### config.mk
export PLATFORM = ihp-sg13g2
export DESIGN_NAME = ram_burst_master_flat
export DESIGN_NICKNAME = d
export VERILOG_FILES = /design/src/rtl/ram_burst_master_pkg.sv /design/src/rtl/ram_burst_master_if.sv /design/src/rtl/ram_burst_master_byte_skid_fifo.sv /design/src/rtl/ram_burst_master.sv /design/src/flat_wrapper.sv
export SDC_FILE = /design/constraint.sdc
export NUM_CORES = 1
export LEC_CHECK = 0
export BUFFER_PORTS_ARGS = -buffer_cell sg13g2_buf_1
export CAP_MARGIN = 30
export CORE_MARGIN = 25
export CORE_UTILIZATION = 35
export DETAILED_ROUTE_END_ITERATION = 8
export PLACE_DENSITY = 0.66
export SLEW_MARGIN = 20
export SYNTH_ARGS = -nofsm -noshare
export SYNTH_HDL_FRONTEND = slang
export SYNTH_SLANG_ARGS = --single-unit
### constraint.sdc
create_clock -name clk -period 2.8 [get_ports clk]
set_input_delay 0.7 -clock clk [delete_from_list [all_inputs] [get_ports clk]]
set_output_delay 0.7 -clock clk [all_outputs]
set_load 0.005 [all_outputs]
### src/rtl/ram_burst_master_pkg.sv
// Shared types and constants for the RAM burst master and its read-return FIFO.
package ram_burst_master_pkg;

    typedef enum logic [1:0] {
        StIdle,
        StWrite,
        StRead,
        StDrain
    } state_e;

    localparam int unsigned FifoDepth = 2;
    localparam int unsigned FifoCntW  = $clog2(FifoDepth + 1);

endpackage

### src/rtl/ram_burst_master_if.sv
// Command, write-stream, read-stream and RAM-port signals of the burst master.
interface ram_burst_master_if #(
    parameter int unsigned ADDR_W = 8,
    parameter int unsigned DATA_W = 8
);
    logic              cmd_valid;
    logic              cmd_ready;
    logic              cmd_write;
    logic [ADDR_W-1:0] cmd_addr;
    logic [ADDR_W-1:0] cmd_len;

    logic              wr_valid;
    logic              wr_ready;
    logic [DATA_W-1:0] wr_data;

    logic              rd_valid;
    logic              rd_ready;
    logic [DATA_W-1:0] rd_data;

    logic              done;

    logic              ram_do_read;
    logic [ADDR_W-1:0] ram_read_addr;
    logic [DATA_W-1:0] ram_read_data;
    logic              ram_do_write;
    logic [ADDR_W-1:0] ram_write_addr;
    logic [DATA_W-1:0] ram_write_data;

    modport master (
        input  cmd_valid, cmd_write, cmd_addr, cmd_len,
        input  wr_valid, wr_data,
        input  rd_ready,
        input  ram_read_data,
        output cmd_ready, wr_ready, rd_valid, rd_data, done,
        output ram_do_read, ram_read_addr, ram_do_write, ram_write_addr, ram_write_data
    );

    modport slave (
        output cmd_valid, cmd_write, cmd_addr, cmd_len,
        output wr_valid, wr_data,
        output rd_ready,
        output ram_read_data,
        input  cmd_ready, wr_ready, rd_valid, rd_data, done,
        input  ram_do_read, ram_read_addr, ram_do_write, ram_write_addr, ram_write_data
    );

endinterface

### src/rtl/ram_burst_master_byte_skid_fifo.sv
// Small FIFO catching RAM read returns so the read stream can stall without losing data.
module byte_skid_fifo
    import ram_burst_master_pkg::*;
#(
    parameter int unsigned DATA_W = 8
) (
    input  logic                clk,
    input  logic                rst_n,
    input  logic                push,
    input  logic [DATA_W-1:0]   push_data,
    input  logic                pop,
    output logic [DATA_W-1:0]   head,
    output logic [FifoCntW-1:0] count
);

    localparam int unsigned PtrW = (FifoDepth > 1) ? $clog2(FifoDepth) : 1;

    logic [DATA_W-1:0]   mem_q [FifoDepth];
    logic [PtrW-1:0]     wr_ptr_q;
    logic [PtrW-1:0]     rd_ptr_q;
    logic [FifoCntW-1:0] count_q;
    logic                do_pop;

    function automatic logic [PtrW-1:0] ptr_inc(input logic [PtrW-1:0] p);
        return (p == PtrW'(FifoDepth - 1)) ? '0 : p + PtrW'(1);
    endfunction

    assign do_pop = pop && (count_q != '0);

    always_ff @(posedge clk or negedge rst_n) begin
        if (!rst_n) begin
            for (int i = 0; i < FifoDepth; i++) begin
                mem_q[i] <= '0;
            end
            wr_ptr_q <= '0;
            rd_ptr_q <= '0;
            count_q  <= '0;
        end else begin
            if (push) begin
                mem_q[wr_ptr_q] <= push_data;
                wr_ptr_q        <= ptr_inc(wr_ptr_q);
            end
            if (do_pop) begin
                rd_ptr_q <= ptr_inc(rd_ptr_q);
            end
            count_q <= count_q + FifoCntW'(push) - FifoCntW'(do_pop);
        end
    end

    always_comb begin
        head  = mem_q[rd_ptr_q];
        count = count_q;
    end

endmodule

### src/rtl/ram_burst_master.sv
// Burst controller for the 256x8 on-chip RAM: streams bytes in for write bursts and
// out for read bursts, hiding the RAM's one-cycle read latency behind a 2-entry FIFO.
module ram_burst_master
    import ram_burst_master_pkg::*;
#(
    parameter int unsigned ADDR_W = 8,
    parameter int unsigned DATA_W = 8
) (
    input logic               clk,
    input logic               rst_n,
    ram_burst_master_if.master bus
);

    localparam int unsigned OccW = FifoCntW + 1;

    state_e              state_q, state_d;
    logic [ADDR_W-1:0]   addr_q, addr_d;
    logic [ADDR_W-1:0]   count_q, count_d;
    logic                inflight_q;
    logic                ram_do_write_q;
    logic [ADDR_W-1:0]   ram_write_addr_q;
    logic [DATA_W-1:0]   ram_write_data_q;
    logic [ADDR_W-1:0]   read_addr_hold_q;

    logic                wr_hs;
    logic                issue;
    logic                pop;
    logic                drained;
    logic [FifoCntW-1:0] fifo_count;
    logic [DATA_W-1:0]   fifo_head;
    logic [OccW-1:0]     occ;

    assign wr_hs   = (state_q == StWrite) && bus.wr_valid;
    assign pop     = bus.rd_ready && (fifo_count != '0);
    assign drained = !inflight_q && !ram_do_write_q;

    // Credit counts the byte leaving the FIFO this cycle as already gone, so a new read
    // can be issued alongside a pop and the stream keeps one byte per cycle.
    assign occ   = OccW'(fifo_count) + OccW'(inflight_q) - OccW'(pop);
    assign issue = (state_q == StRead) && (occ < OccW'(FifoDepth));

    byte_skid_fifo #(
        .DATA_W (DATA_W)
    ) u_fifo (
        .clk       (clk),
        .rst_n     (rst_n),
        .push      (inflight_q),
        .push_data (bus.ram_read_data),
        .pop       (pop),
        .head      (fifo_head),
        .count     (fifo_count)
    );

    always_ff @(posedge clk or negedge rst_n) begin
        if (!rst_n) begin
            state_q <= StIdle;
        end else begin
            state_q <= state_d;
        end
    end

    always_comb begin
        state_d = state_q;
        addr_d  = addr_q;
        count_d = count_q;
        unique case (state_q)
            StIdle: begin
                if (bus.cmd_valid) begin
                    addr_d  = bus.cmd_addr;
                    count_d = bus.cmd_len;
                    state_d = bus.cmd_write ? StWrite : StRead;
                end
            end
            StWrite, StRead: begin
                if (wr_hs || issue) begin
                    addr_d  = addr_q + ADDR_W'(1);
                    count_d = count_q - ADDR_W'(1);
                    if (count_q == '0) begin
                        state_d = StDrain;
                    end
                end
            end
            StDrain: begin
                if (drained) begin
                    state_d = StIdle;
                end
            end
            default: state_d = StIdle;
        endcase
    end

    always_comb begin
        bus.cmd_ready      = (state_q == StIdle);
        bus.wr_ready       = (state_q == StWrite);
        bus.rd_valid       = (fifo_count != '0);
        bus.rd_data        = fifo_head;
        bus.done           = (state_q == StDrain) && drained;
        bus.ram_do_read    = issue;
        bus.ram_read_addr  = issue ? addr_q : read_addr_hold_q;
        bus.ram_do_write   = ram_do_write_q;
        bus.ram_write_addr = ram_write_addr_q;
        bus.ram_write_data = ram_write_data_q;
    end

    always_ff @(posedge clk or negedge rst_n) begin
        if (!rst_n) begin
            addr_q           <= '0;
            count_q          <= '0;
            inflight_q       <= 1'b0;
            ram_do_write_q   <= 1'b0;
            ram_write_addr_q <= '0;
            ram_write_data_q <= '0;
            read_addr_hold_q <= '0;
        end else begin
            addr_q         <= addr_d;
            count_q        <= count_d;
            inflight_q     <= issue;
            ram_do_write_q <= wr_hs;
            if (wr_hs) begin
                ram_write_addr_q <= addr_q;
                ram_write_data_q <= bus.wr_data;
            end
            if (issue) begin
                read_addr_hold_q <= addr_q;
            end
        end
    end

endmodule

### src/flat_wrapper.sv
// flat-port wrapper written by rule: the top's interface ports become plain ports
module ram_burst_master_flat import ram_burst_master_pkg::*;
#(
    parameter int unsigned ADDR_W = 8,
    parameter int unsigned DATA_W = 8
)
  (clk, rst_n, bus_cmd_valid, bus_cmd_write, bus_cmd_addr, bus_cmd_len, bus_wr_valid, bus_wr_data, bus_rd_ready, bus_ram_read_data, bus_cmd_ready, bus_wr_ready, bus_rd_valid, bus_rd_data, bus_done, bus_ram_do_read, bus_ram_read_addr, bus_ram_do_write, bus_ram_write_addr, bus_ram_write_data);
  ram_burst_master_if #(.ADDR_W(ADDR_W), .DATA_W(DATA_W)) bus_i ();
  input logic clk;
  input logic rst_n;
  input wire logic [$bits(bus_i.cmd_valid)-1:0] bus_cmd_valid;
  input wire logic [$bits(bus_i.cmd_write)-1:0] bus_cmd_write;
  input wire logic [$bits(bus_i.cmd_addr)-1:0] bus_cmd_addr;
  input wire logic [$bits(bus_i.cmd_len)-1:0] bus_cmd_len;
  input wire logic [$bits(bus_i.wr_valid)-1:0] bus_wr_valid;
  input wire logic [$bits(bus_i.wr_data)-1:0] bus_wr_data;
  input wire logic [$bits(bus_i.rd_ready)-1:0] bus_rd_ready;
  input wire logic [$bits(bus_i.ram_read_data)-1:0] bus_ram_read_data;
  output wire logic [$bits(bus_i.cmd_ready)-1:0] bus_cmd_ready;
  output wire logic [$bits(bus_i.wr_ready)-1:0] bus_wr_ready;
  output wire logic [$bits(bus_i.rd_valid)-1:0] bus_rd_valid;
  output wire logic [$bits(bus_i.rd_data)-1:0] bus_rd_data;
  output wire logic [$bits(bus_i.done)-1:0] bus_done;
  output wire logic [$bits(bus_i.ram_do_read)-1:0] bus_ram_do_read;
  output wire logic [$bits(bus_i.ram_read_addr)-1:0] bus_ram_read_addr;
  output wire logic [$bits(bus_i.ram_do_write)-1:0] bus_ram_do_write;
  output wire logic [$bits(bus_i.ram_write_addr)-1:0] bus_ram_write_addr;
  output wire logic [$bits(bus_i.ram_write_data)-1:0] bus_ram_write_data;
  assign bus_i.cmd_valid = bus_cmd_valid;
  assign bus_i.cmd_write = bus_cmd_write;
  assign bus_i.cmd_addr = bus_cmd_addr;
  assign bus_i.cmd_len = bus_cmd_len;
  assign bus_i.wr_valid = bus_wr_valid;
  assign bus_i.wr_data = bus_wr_data;
  assign bus_i.rd_ready = bus_rd_ready;
  assign bus_i.ram_read_data = bus_ram_read_data;
  assign bus_cmd_ready = bus_i.cmd_ready;
  assign bus_wr_ready = bus_i.wr_ready;
  assign bus_rd_valid = bus_i.rd_valid;
  assign bus_rd_data = bus_i.rd_data;
  assign bus_done = bus_i.done;
  assign bus_ram_do_read = bus_i.ram_do_read;
  assign bus_ram_read_addr = bus_i.ram_read_addr;
  assign bus_ram_do_write = bus_i.ram_do_write;
  assign bus_ram_write_addr = bus_i.ram_write_addr;
  assign bus_ram_write_data = bus_i.ram_write_data;
  ram_burst_master #(.ADDR_W(ADDR_W), .DATA_W(DATA_W)) u_core (.clk(clk), .rst_n(rst_n), .bus(bus_i));
endmodule
==> reports/results.ini, run 1 <==
[cts]
cts_setup_buffers=0
cts_sinks=64
cts_tree=built
cts-hold-fix-buffers=0
cts_resized=0
numCtsBuffers=17
path_clk_slew_ps=30
clock_path_buffers=2
clock-root-buffer=buf_4
cts-htree-levels=4
clock_latency_ps=330

[power_and_ir_drop]
swShare_pct=26.03
p_total_mw=3.855
sequentialPowerShare_pct=52.6
leakage_nw=576.3
p_per_area_mw_per_mm2=604.1
power_frac_comb_pct=29.9
internal-power_mw=2.851
clkPwrFrac_pct=17.5
switchingPower_mw=1.003
ir_drop_uv=5943

[sta]
relSlewSlack_pct=81.14
finalWorstPathRequiredPeriod_ps=2454
tightest_slew_ps=473.0
fin_skew_ps=4.922
clock.fmax_mhz=407.5
finalSetupViolCount=0
slew_violations=0
hold_viol=0
drv_fanout=1
setup_tns_ps=0
final.period_utilization_pct=87.64
rsz0062_at_grt=no

[min_path]
holdPathEnd=u_core.u_fifo.rd_ptr_q$_DFFE_PN0P_
min_from=u_core.u_fifo.rd_ptr_q$_DFFE_PN0P_
holdCritPathClass=reg2reg
holdPathStages=1

[flow_run]
maxCapViolations=0

[yosys]
synth.distinct_cells=31
synth-warning-count=1
synth.cell_area_mm2=0.005510
syn_area_per_cell_um2=20.33
synth-seq-cells=64
seq_area_frac_synth_pct=56.90
synth_nets=309
syn_inst=271

[layout]
fin_nets=410
drive_gt1_share_pct=6.216
area_growth_pct=15.80
fillers=931
fin_area_mm2=0.006381
diodes=0
seqCellArea_mm2=0.003135
multi_input_area_mm2=0.002067
utilization_pct=42.27

[floorplanning]
fp.coreArea_mm2=0.01510
die_area_mm2=0.03079
ioPinCount=76
start_util_pct=36.50
row_count=32
taps=0
die_h_um=175.5
fp.dieW_um=175.5

[worst_setup_path]
reg2reg_to=u_core.addr_q[7]$_DFFE_PN0P_
crit_path_end_kind=primary output
r2r_cells=7
required_ps=2100
cp_data_arrival_time_ps=1750
crit_fanout=8
r2r-start=u_core.state_q[0]$_DFFE_PN0P_
rrSetupSlack_ps=1310
critical_path_class=in2out
start_kind=input port

[drt]
wl_per_cell_um=28.51
first_iter_violations=127
routed_wirelength_um=10550
num_vias=2201
ant_nets=0
firstDrtPassIters=4
routed_via_density=5.949
drc=0

[global_routing]
antenna_found_initial=0
overflow=0
grt_usage_pct=4.808
grt_max_degree=17
grt_pass1_vias=2419
grt_pass1_wl_um=16450

[place]
place.gp.congestion=0.5335
port-buffer-count=75
hpwl_um=8446
place_area_mm2=0.005989

[outcome]
outcome=finished with violations
violations=fanout limit

[synth_stat cells (all sizes together)]
library cell / number / area (um^2)
xnor2: 2 / 29.03
a221oi: 1 / 14.52
a22oi: 9 / 97.64
xor2: 1 / 14.52
and2: 6 / 54.43
mux2: 45 / 820.1
nor2b: 5 / 48.99
a21oi: 18 / 168.7
and4: 1 / 14.52
nand2b: 6 / 54.43
nand2: 20 / 148.8
a21o: 7 / 88.91
or3: 1 / 12.70
nand4: 4 / 43.55
nor2: 9 / 68.95
nand3: 8 / 72.58
nor3: 3 / 27.22
inv: 14 / 76.20
or2: 1 / 9.072
or4: 1 / 14.52
buf: 16 / 232.2
dfrbpq: 64 / 3135
o21ai: 29 / 263.1
[worst max-delay path, cell delays in order]
cell and delay (ps):
buf_1 80, nor2b_1 60, o21ai_1 200, nand2_2 230, buf_1 210, mux2_1 180, buf_1 90
[power groups by stage]
stage | logic [mW] | clock network [mW] | registers [mW]
4_1_cts | 1.18 | 0.691 | 2.03
3_3_place_gp | 1.16 | 0 | 2.03
3_5_place_dp | 1.18 | 0 | 2.04
5_1_grt | 1.32 | 0.726 | 2.07
6_report | 1.15 | 0.674 | 2.03
2_1_floorplan | 0.923 | 0 | 1.99
[layout make-up]
type	instances	share of cell area [%]
clock buffers	17	6.142
flip-flops and latches	64	49.13
inverters	14	1.194
repair buffers	98	11.15
multi-input cells	177	32.39
[flip-flops by register name, indices dropped and copies added (netlist names)]
signal                     count
u_core.bus.ram_write_data      8
u_core.addr_q                  8
u_core.state_q                 2
u_core.count_q                 8
u_core.u_fifo.mem_q           16
u_core.read_addr_hold_q        8
u_core.bus.ram_do_write        1
u_core.u_fifo.rd_ptr_q         1
u_core.bus.ram_write_addr      8
u_core.u_fifo.count            2
u_core.inflight_q              1
u_core.u_fifo.wr_ptr_q         1
[cells by family after synthesis]
family | synth area share, %
simple gates | 10.34
compound gates | 11.49
flops | 56.90
mux | 14.88
buf+inv | 5.598
xor+xnor | 0.7903
[per-layer routing]
| layer | track usage (%) | part of all wire [%] | up-vias | routed length [um] |
|---|---|---|---|---|
| Metal2 | 11.12 | 50 | 993 | 5256 |
| Metal4 | 0 | 0.55 | 0 | 58 |
| Metal1 | - | - | 1198 | - |
| Metal3 | 8.382 | 50 | 10 | 5234 |
| Metal5 | 0 | 0 | - | 0 |
[placed cells by master, fill, tap and decap left out, types with 2 or more instances in the layout]
| cell | count |
|---|---|
| inv_1 | 14 |
| buf_1 | 98 |
| and2_1 | 6 |
| o21ai_1 | 29 |
| nor2_1 | 8 |
| nand3_1 | 8 |
| nand4_1 | 4 |
| xnor2_1 | 2 |
| a21oi_1 | 17 |
| nand2_1 | 19 |
| nor2b_1 | 4 |
| a21o_1 | 7 |
| a22oi_1 | 9 |
| mux2_1 | 43 |
| buf_8 | 16 |
| mux2_2 | 2 |
| nor3_1 | 3 |
| nand2b_1 | 6 |
| dfrbpq_1 | 64 |
[through the flow]
step / hold slack (ps) / setup slack, ps / cells
final: 277.6 / 346.1 / 370
after global routing: 294.4 / 179.4 / 370
after CTS: 279.0 / 335.4 / 370
after detailed placement: 270.4 / 340.6 / 353
after global placement: 270.0 / 378.0 / 353
after floorplan: 258.9 / 802.3 / 271
[worst max-delay path by stage]
stage,start,end,slack [ps],depth (start not counted)
after floorplan,bus_rd_ready,bus_ram_read_addr[2],800,5
final,bus_rd_ready,bus_ram_read_addr[6],350,7
after global routing,bus_rd_ready,bus_ram_read_addr[7],180,7
after CTS,bus_rd_ready,bus_ram_read_addr[5],340,7
after detailed placement,bus_rd_ready,bus_ram_read_addr[5],340,7
after global placement,bus_rd_ready,bus_ram_read_addr[6],380,7
No activity file was read; power rests on OpenSTA's default activity.
==> run 2, diff against run 1 <==
==> constraint.sdc (replaced) <==
create_clock -name clk -period 2.8 [get_ports clk]
set_input_delay 0.14 -clock clk [delete_from_list [all_inputs] [get_ports clk]]
set_output_delay 0.14 -clock clk [all_outputs]
set_load 0.005 [all_outputs]
==> run 2 against run 1 <==
The run still ends with fanout limit unresolved. Non-clock buffer count up 14. Fmax rose by 47%. Sequential power barely moved. Total power increased by 0.45%. Hold slack worse by 250 ps. Die area unchanged. Via count increased by 4.7%. Clock power about the same. Sequential share of layout area fell by 1.7 points.
==> reports/results.ini, run 2 (synthesis gave the netlist of run 1 again) <==
[sta]
final.period_utilization_pct=59.75
setup_tns_ps=0
relSlewSlack_pct=81.19
finalWorstPathRequiredPeriod_ps=1673
hold_viol=0
tightest_slew_ps=471.6
finalSetupViolCount=0
clock.fmax_mhz=597.8
fin_skew_ps=3.299
drv_fanout=1
finalWorstSetupSlack_ps=1127
rsz0062_at_grt=no
slew_violations=0

[cts]
cts_sinks=64
clock_path_buffers=2
cts_tree=built
path_clk_slew_ps=30
numCtsBuffers=17
cts_resized=0
cts_setup_buffers=0
clock_latency_ps=330
cts-htree-levels=4
cts-hold-fix-buffers=9
clock-root-buffer=buf_4

[floorplanning]
fp.dieW_um=175.5
die_area_mm2=0.03079
start_util_pct=36.50
row_count=32
ioPinCount=76
die_h_um=175.5
fp.coreArea_mm2=0.01510
taps=0

[min_path]
min_from=bus_rd_ready
holdPathStages=3
holdPathEnd=u_core.u_fifo.rd_ptr_q$_DFFE_PN0P_
holdCritPathClass=in2reg

[power_and_ir_drop]
clkPwrFrac_pct=17.4
p_per_area_mw_per_mm2=585.9
ir_drop_uv=8009
leakage_nw=573.2
power_frac_comb_pct=30.2
sequentialPowerShare_pct=52.4
p_total_mw=3.873
switchingPower_mw=1.008
swShare_pct=26.03
internal-power_mw=2.864

[global_routing]
grt_pass1_wl_um=16580
grt_usage_pct=4.893
grt_pass1_vias=2488
antenna_found_initial=0
grt_max_degree=17
overflow=0

[place]
port-buffer-count=75
place_ws_ps=1174
hpwl_um=8472
place.gp.congestion=0.5400

[outcome]
violations=fanout limit
outcome=finished with violations

[drt]
routed_wirelength_um=10860
wl_per_cell_um=28.28
first_iter_violations=99
drc=0
ant_nets=0
num_vias=2305
routed_via_density=6.003
firstDrtPassIters=4

[layout]
fillers=886
drive_gt1_share_pct=5.990
fin_nets=424
largest_register_ffs=16
top_register=u_core.u_fifo.mem_q
mostFrequentLayoutCells=98 x buf_1, 64 x dfrbpq_1, 43 x mux2_1
area_growth_pct=19.95
diodes=0
mostFrequentLayoutCell=buf_1

[worst_setup_path]
crit_fanout=8
critical_path_class=reg2out
r2r_cells=9
required_ps=2660
start_kind=flop
r2r-start=u_core.state_q[0]$_DFFE_PN0P_
reg2reg_to=u_core.addr_q[7]$_DFFE_PN0P_
cp_data_arrival_time_ps=1530
crit_path_end_kind=primary output
rrSetupSlack_ps=1160
startpoint=u_core.state_q[0]$_DFFE_PN0P_

[flow_run]
maxCapViolations=0

-- run 2: cell count changes in the layout (fill, tap and decap cells not counted) --
cell,previous run,this run
dlygate4sd3_1,0,14
-- run 2: worst max-delay path, cell delays in order (launching register included) --
cell	delay, ps
dfrbpq_1	180
buf_1	130
nand2b_1	150
a21oi_2	110
nand2_2	170
buf_1	200
o21ai_1	140
buf_1	120
-- run 2: power groups by stage --
stage	Clock [mW]	Sequential [mW]	Combinational (mW)
2_1_floorplan	0	1.99	0.923
3_3_place_gp	0	2.03	1.16
3_5_place_dp	0	2.04	1.18
4_1_cts	0.690	2.03	1.20
5_1_grt	0.731	2.07	1.32
6_report	0.674	2.03	1.17
-- run 2: how the worst max path moves through the flow --
stage                                              end  slack (ps)  cells past startpoint
after CTS                         bus_ram_read_addr[5]        1100                      7
after global placement    u_core.addr_q[7]$_DFFE_PN0P_        1250                      9
after detailed placement  u_core.addr_q[7]$_DFFE_PN0P_        1170                      9
after global routing              bus_ram_read_addr[4]         980                      7
final                             bus_ram_read_addr[7]        1130                      7
after floorplan           u_core.addr_q[7]$_DFFE_PN0P_        1780                      7
-- run 2: final cells by class --
class | instances | area (um^2) | area share (%)
multi-input cells | 177 | 2067 | 31.27
inverters | 14 | 76.20 | 1.153
flip-flops and latches | 64 | 3135 | 47.43
repair buffers | 112 | 939.9 | 14.22
clock buffers | 17 | 391.9 | 5.929
-- run 2: routing by layer --
layer / part of all wire (%) / GRT usage [%] / routed length (um) / vias to the layer above
Metal1: - / - / - / 1228
Metal2: 51 / 11.18 / 5494 / 1052
Metal3: 48 / 8.640 / 5263 / 25
Metal4: 0.94 / 0 / 102 / 0
Metal5: 0 / 0 / 0 / -
-- run 2: through the flow --
step,utilization (%),hold slack (ps),std cells,instance area [um^2]
6_report,43.79,24.18,384,6610
5_1_grt,43.79,6.237,384,6610
4_1_cts,43.25,0.3724,379,6528
3_5_place_dp,39.68,270.7,353,5989
3_3_place_gp,39.68,270.2,353,5989
2_1_floorplan,-,237.0,271,5510
==> run 3, diff against run 2 <==
PLACE_DENSITY = 0.68   (was 0.66)
clock period = 1.4 ns   (was 2.8 ns; I/O delays follow)
==> run 3 against run 2 <==
The run still ends with fanout limit unresolved. Final cell count is 8.1% higher. Via count is 6.8% higher. Global-route usage is 0.24 points higher. Total power is 110% higher. Register-to-register slack worse by 990 ps. Wire length is 7.1% higher. Final area is 6.5% higher. Critical path depth is 1 lower. Largest cell class unchanged. Core utilization is 2.8 points higher. Clock-buffer cell count stayed put.
==> reports/results.ini, run 3 (synthesis gave the netlist of run 1 again) <==
[sta]
relSlewSlack_pct=85.69
drv_fanout=1
finalWorstPathRequiredPeriod_ps=1288
tightest_slew_ps=358.9
fin_skew_ps=4.448
finalSetupViolCount=0
slew_violations=0
clock.fmax_mhz=776.2
setup_tns_ps=0
final.period_utilization_pct=92.02
rsz0062_at_grt=no
finalWorstSetupSlack_ps=111.7
hold_viol=0

[global_routing]
grt_pass1_wl_um=17800
antenna_found_initial=0
overflow=0
grt_usage_pct=5.134
grt_pass1_vias=2582
grt_max_degree=17

[outcome]
outcome=finished with violations
violations=fanout limit

[drt]
first_iter_violations=131
routed_via_density=5.933
ant_nets=0
wl_per_cell_um=28.03
routed_wirelength_um=11630
firstDrtPassIters=4
drc=0
num_vias=2462

[worst_setup_path]
crit_path_end_kind=primary output
path_delay_family=flip-flops
crit_fanout=8
cp_cell_sequence=nand2b_1 -> a21oi_2 -> nand2_2 -> buf_4 -> mux2_1 -> buf_1
slowest_delay_ps=220
cp_data_arrival_time_ps=1220
critical_path_class=reg2out
critPathSlowestCell=dfrbpq_1
crit_buf_inv=2
start_kind=flop
required_ps=1330

[layout]
mostFrequentLayoutCell=buf_1
largest_register_ffs=16
area_growth_pct=27.76
top_register=u_core.u_fifo.mem_q
diodes=0
fillers=886
final_cells=415
mostFrequentLayoutCells=103 x buf_1, 62 x dfrbpq_1, 43 x mux2_1
drive_gt1_share_pct=8.675
fin_nets=455

[place]
port-buffer-count=75
hpwl_um=8877
place.gp.congestion=0.5348
place_ws_ps=145.2
placedCellCount=360

[power_and_ir_drop]
p_per_area_mw_per_mm2=1136
ir_drop_uv=27200
internal-power_mw=5.877
leakage_nw=550.1
swShare_pct=26.53
switchingPower_mw=2.122
sequentialPowerShare_pct=50.9
power_frac_comb_pct=32.2
clkPwrFrac_pct=16.8

[cts]
cts_sinks=64
cts_tree=built
clock_latency_ps=320
clock_path_buffers=2
clock-root-buffer=buf_4
path_clk_slew_ps=30
cts-htree-levels=4
numCtsBuffers=17

[floorplanning]
ioPinCount=76
fp.coreArea_mm2=0.01510
row_count=32
taps=0
die_h_um=175.5
die_area_mm2=0.03079
fp.dieW_um=175.5
start_util_pct=36.50

[flow_run]
maxCapViolations=0

[min_path]
holdCritPathClass=in2reg

[run 3: cell types whose count changed in the layout (fill, tap and decap cells not counted)]
cell	previous run	this run
dfrbpq_1	64	62
nor2b_1	4	3
dlygate4sd3_1	14	31
nand2b_1	6	5
buf_2	0	5
nor2b_2	1	2
nand2b_2	0	1
dfrbpq_2	0	2
buf_4	1	5
buf_1	98	103
[run 3: worst register-to-register path, stage by stage, from the launching register on]
cell	delay, ps
dfrbpq_2	190
nor2b_2	90
o21ai_1	140
buf_1	130
a21o_1	170
buf_1	200
o21ai_1	80
a21o_1	120
[run 3: power by group through the flow]
stage	combinational [mW]	sequential [mW]	clock (mW)
3_5_place_dp	2.43	4.10	0
3_3_place_gp	2.38	4.06	0
4_1_cts	2.57	4.08	1.38
6_report	2.58	4.07	1.35
5_1_grt	2.88	4.16	1.46
2_1_floorplan	1.85	3.98	0
[run 3: layout make-up]
| class | count | area [um^2] | area share (%) |
|---|---|---|---|
| multi-input cells | 177 | 2076 | 29.48 |
| flip-flops and latches | 64 | 3139 | 44.59 |
| repair buffers | 143 | 1357 | 19.28 |
| clock buffers | 17 | 391.9 | 5.567 |
| inverters | 14 | 76.20 | 1.082 |
[run 3: path summary, 6_finish.rpt]
path / start / end / slack (ps) / cells past startpoint
setup / recovery: u_core.state_q[0]$_DFFE_PN0P_ / bus_ram_read_addr[5] / 110 / 6
hold / removal: bus_cmd_len[7] / u_core.count_q[7]$_DFFE_PN0P_ / 20 / 4
setup reg to reg: u_core.u_fifo.count[0]$_DFF_PN0_ / u_core.count_q[2]$_DFFE_PN0P_ / 170 / 7
hold reg to reg: u_core.u_fifo.rd_ptr_q$_DFFE_PN0P_ / u_core.u_fifo.rd_ptr_q$_DFFE_PN0P_ / 270 / 1
max in group asynchronous: rst_n / u_core.bus.ram_write_data[3]$_DFFE_PN0P_ / 870 / 3
min in group asynchronous: rst_n / u_core.u_fifo.wr_ptr_q$_DFFE_PN0P_ / 60 / 1
[run 3: metal layers]
layer   track usage, %  wire (um)  vias up
Metal1               -          -     1292
Metal2           12.43       6069     1136
Metal3           8.472       5404       34
Metal4         0.05775        159        0
Metal5               0          0        -
[run 3: what timing repair did]
action / 4_1_cts / 5_1_grt
setup buffers: 3 / 4
gates resized for setup: 1 / 6
hold endpoints to repair: 38 / 0
setup endpoints to repair: 8 / 8
pin swaps: 2 / 1
hold buffers: 31 / 0
[run 3: stage by stage]
| step | hold slack [ps] | utilization [%] | total power, mW | area [um^2] |
|---|---|---|---|---|
| global route | 16.28 | 46.63 | 8.496 | 7040 |
| detailed placement | 261.2 | 40.17 | 6.534 | 6064 |
| finish | 24.10 | 46.63 | 7.999 | 7040 |
| floorplan | 167.0 | - | 5.823 | 5510 |
| global placement | 261.8 | 40.17 | 6.445 | 6064 |
| CTS | 4.201 | 46.29 | 8.022 | 6987 |
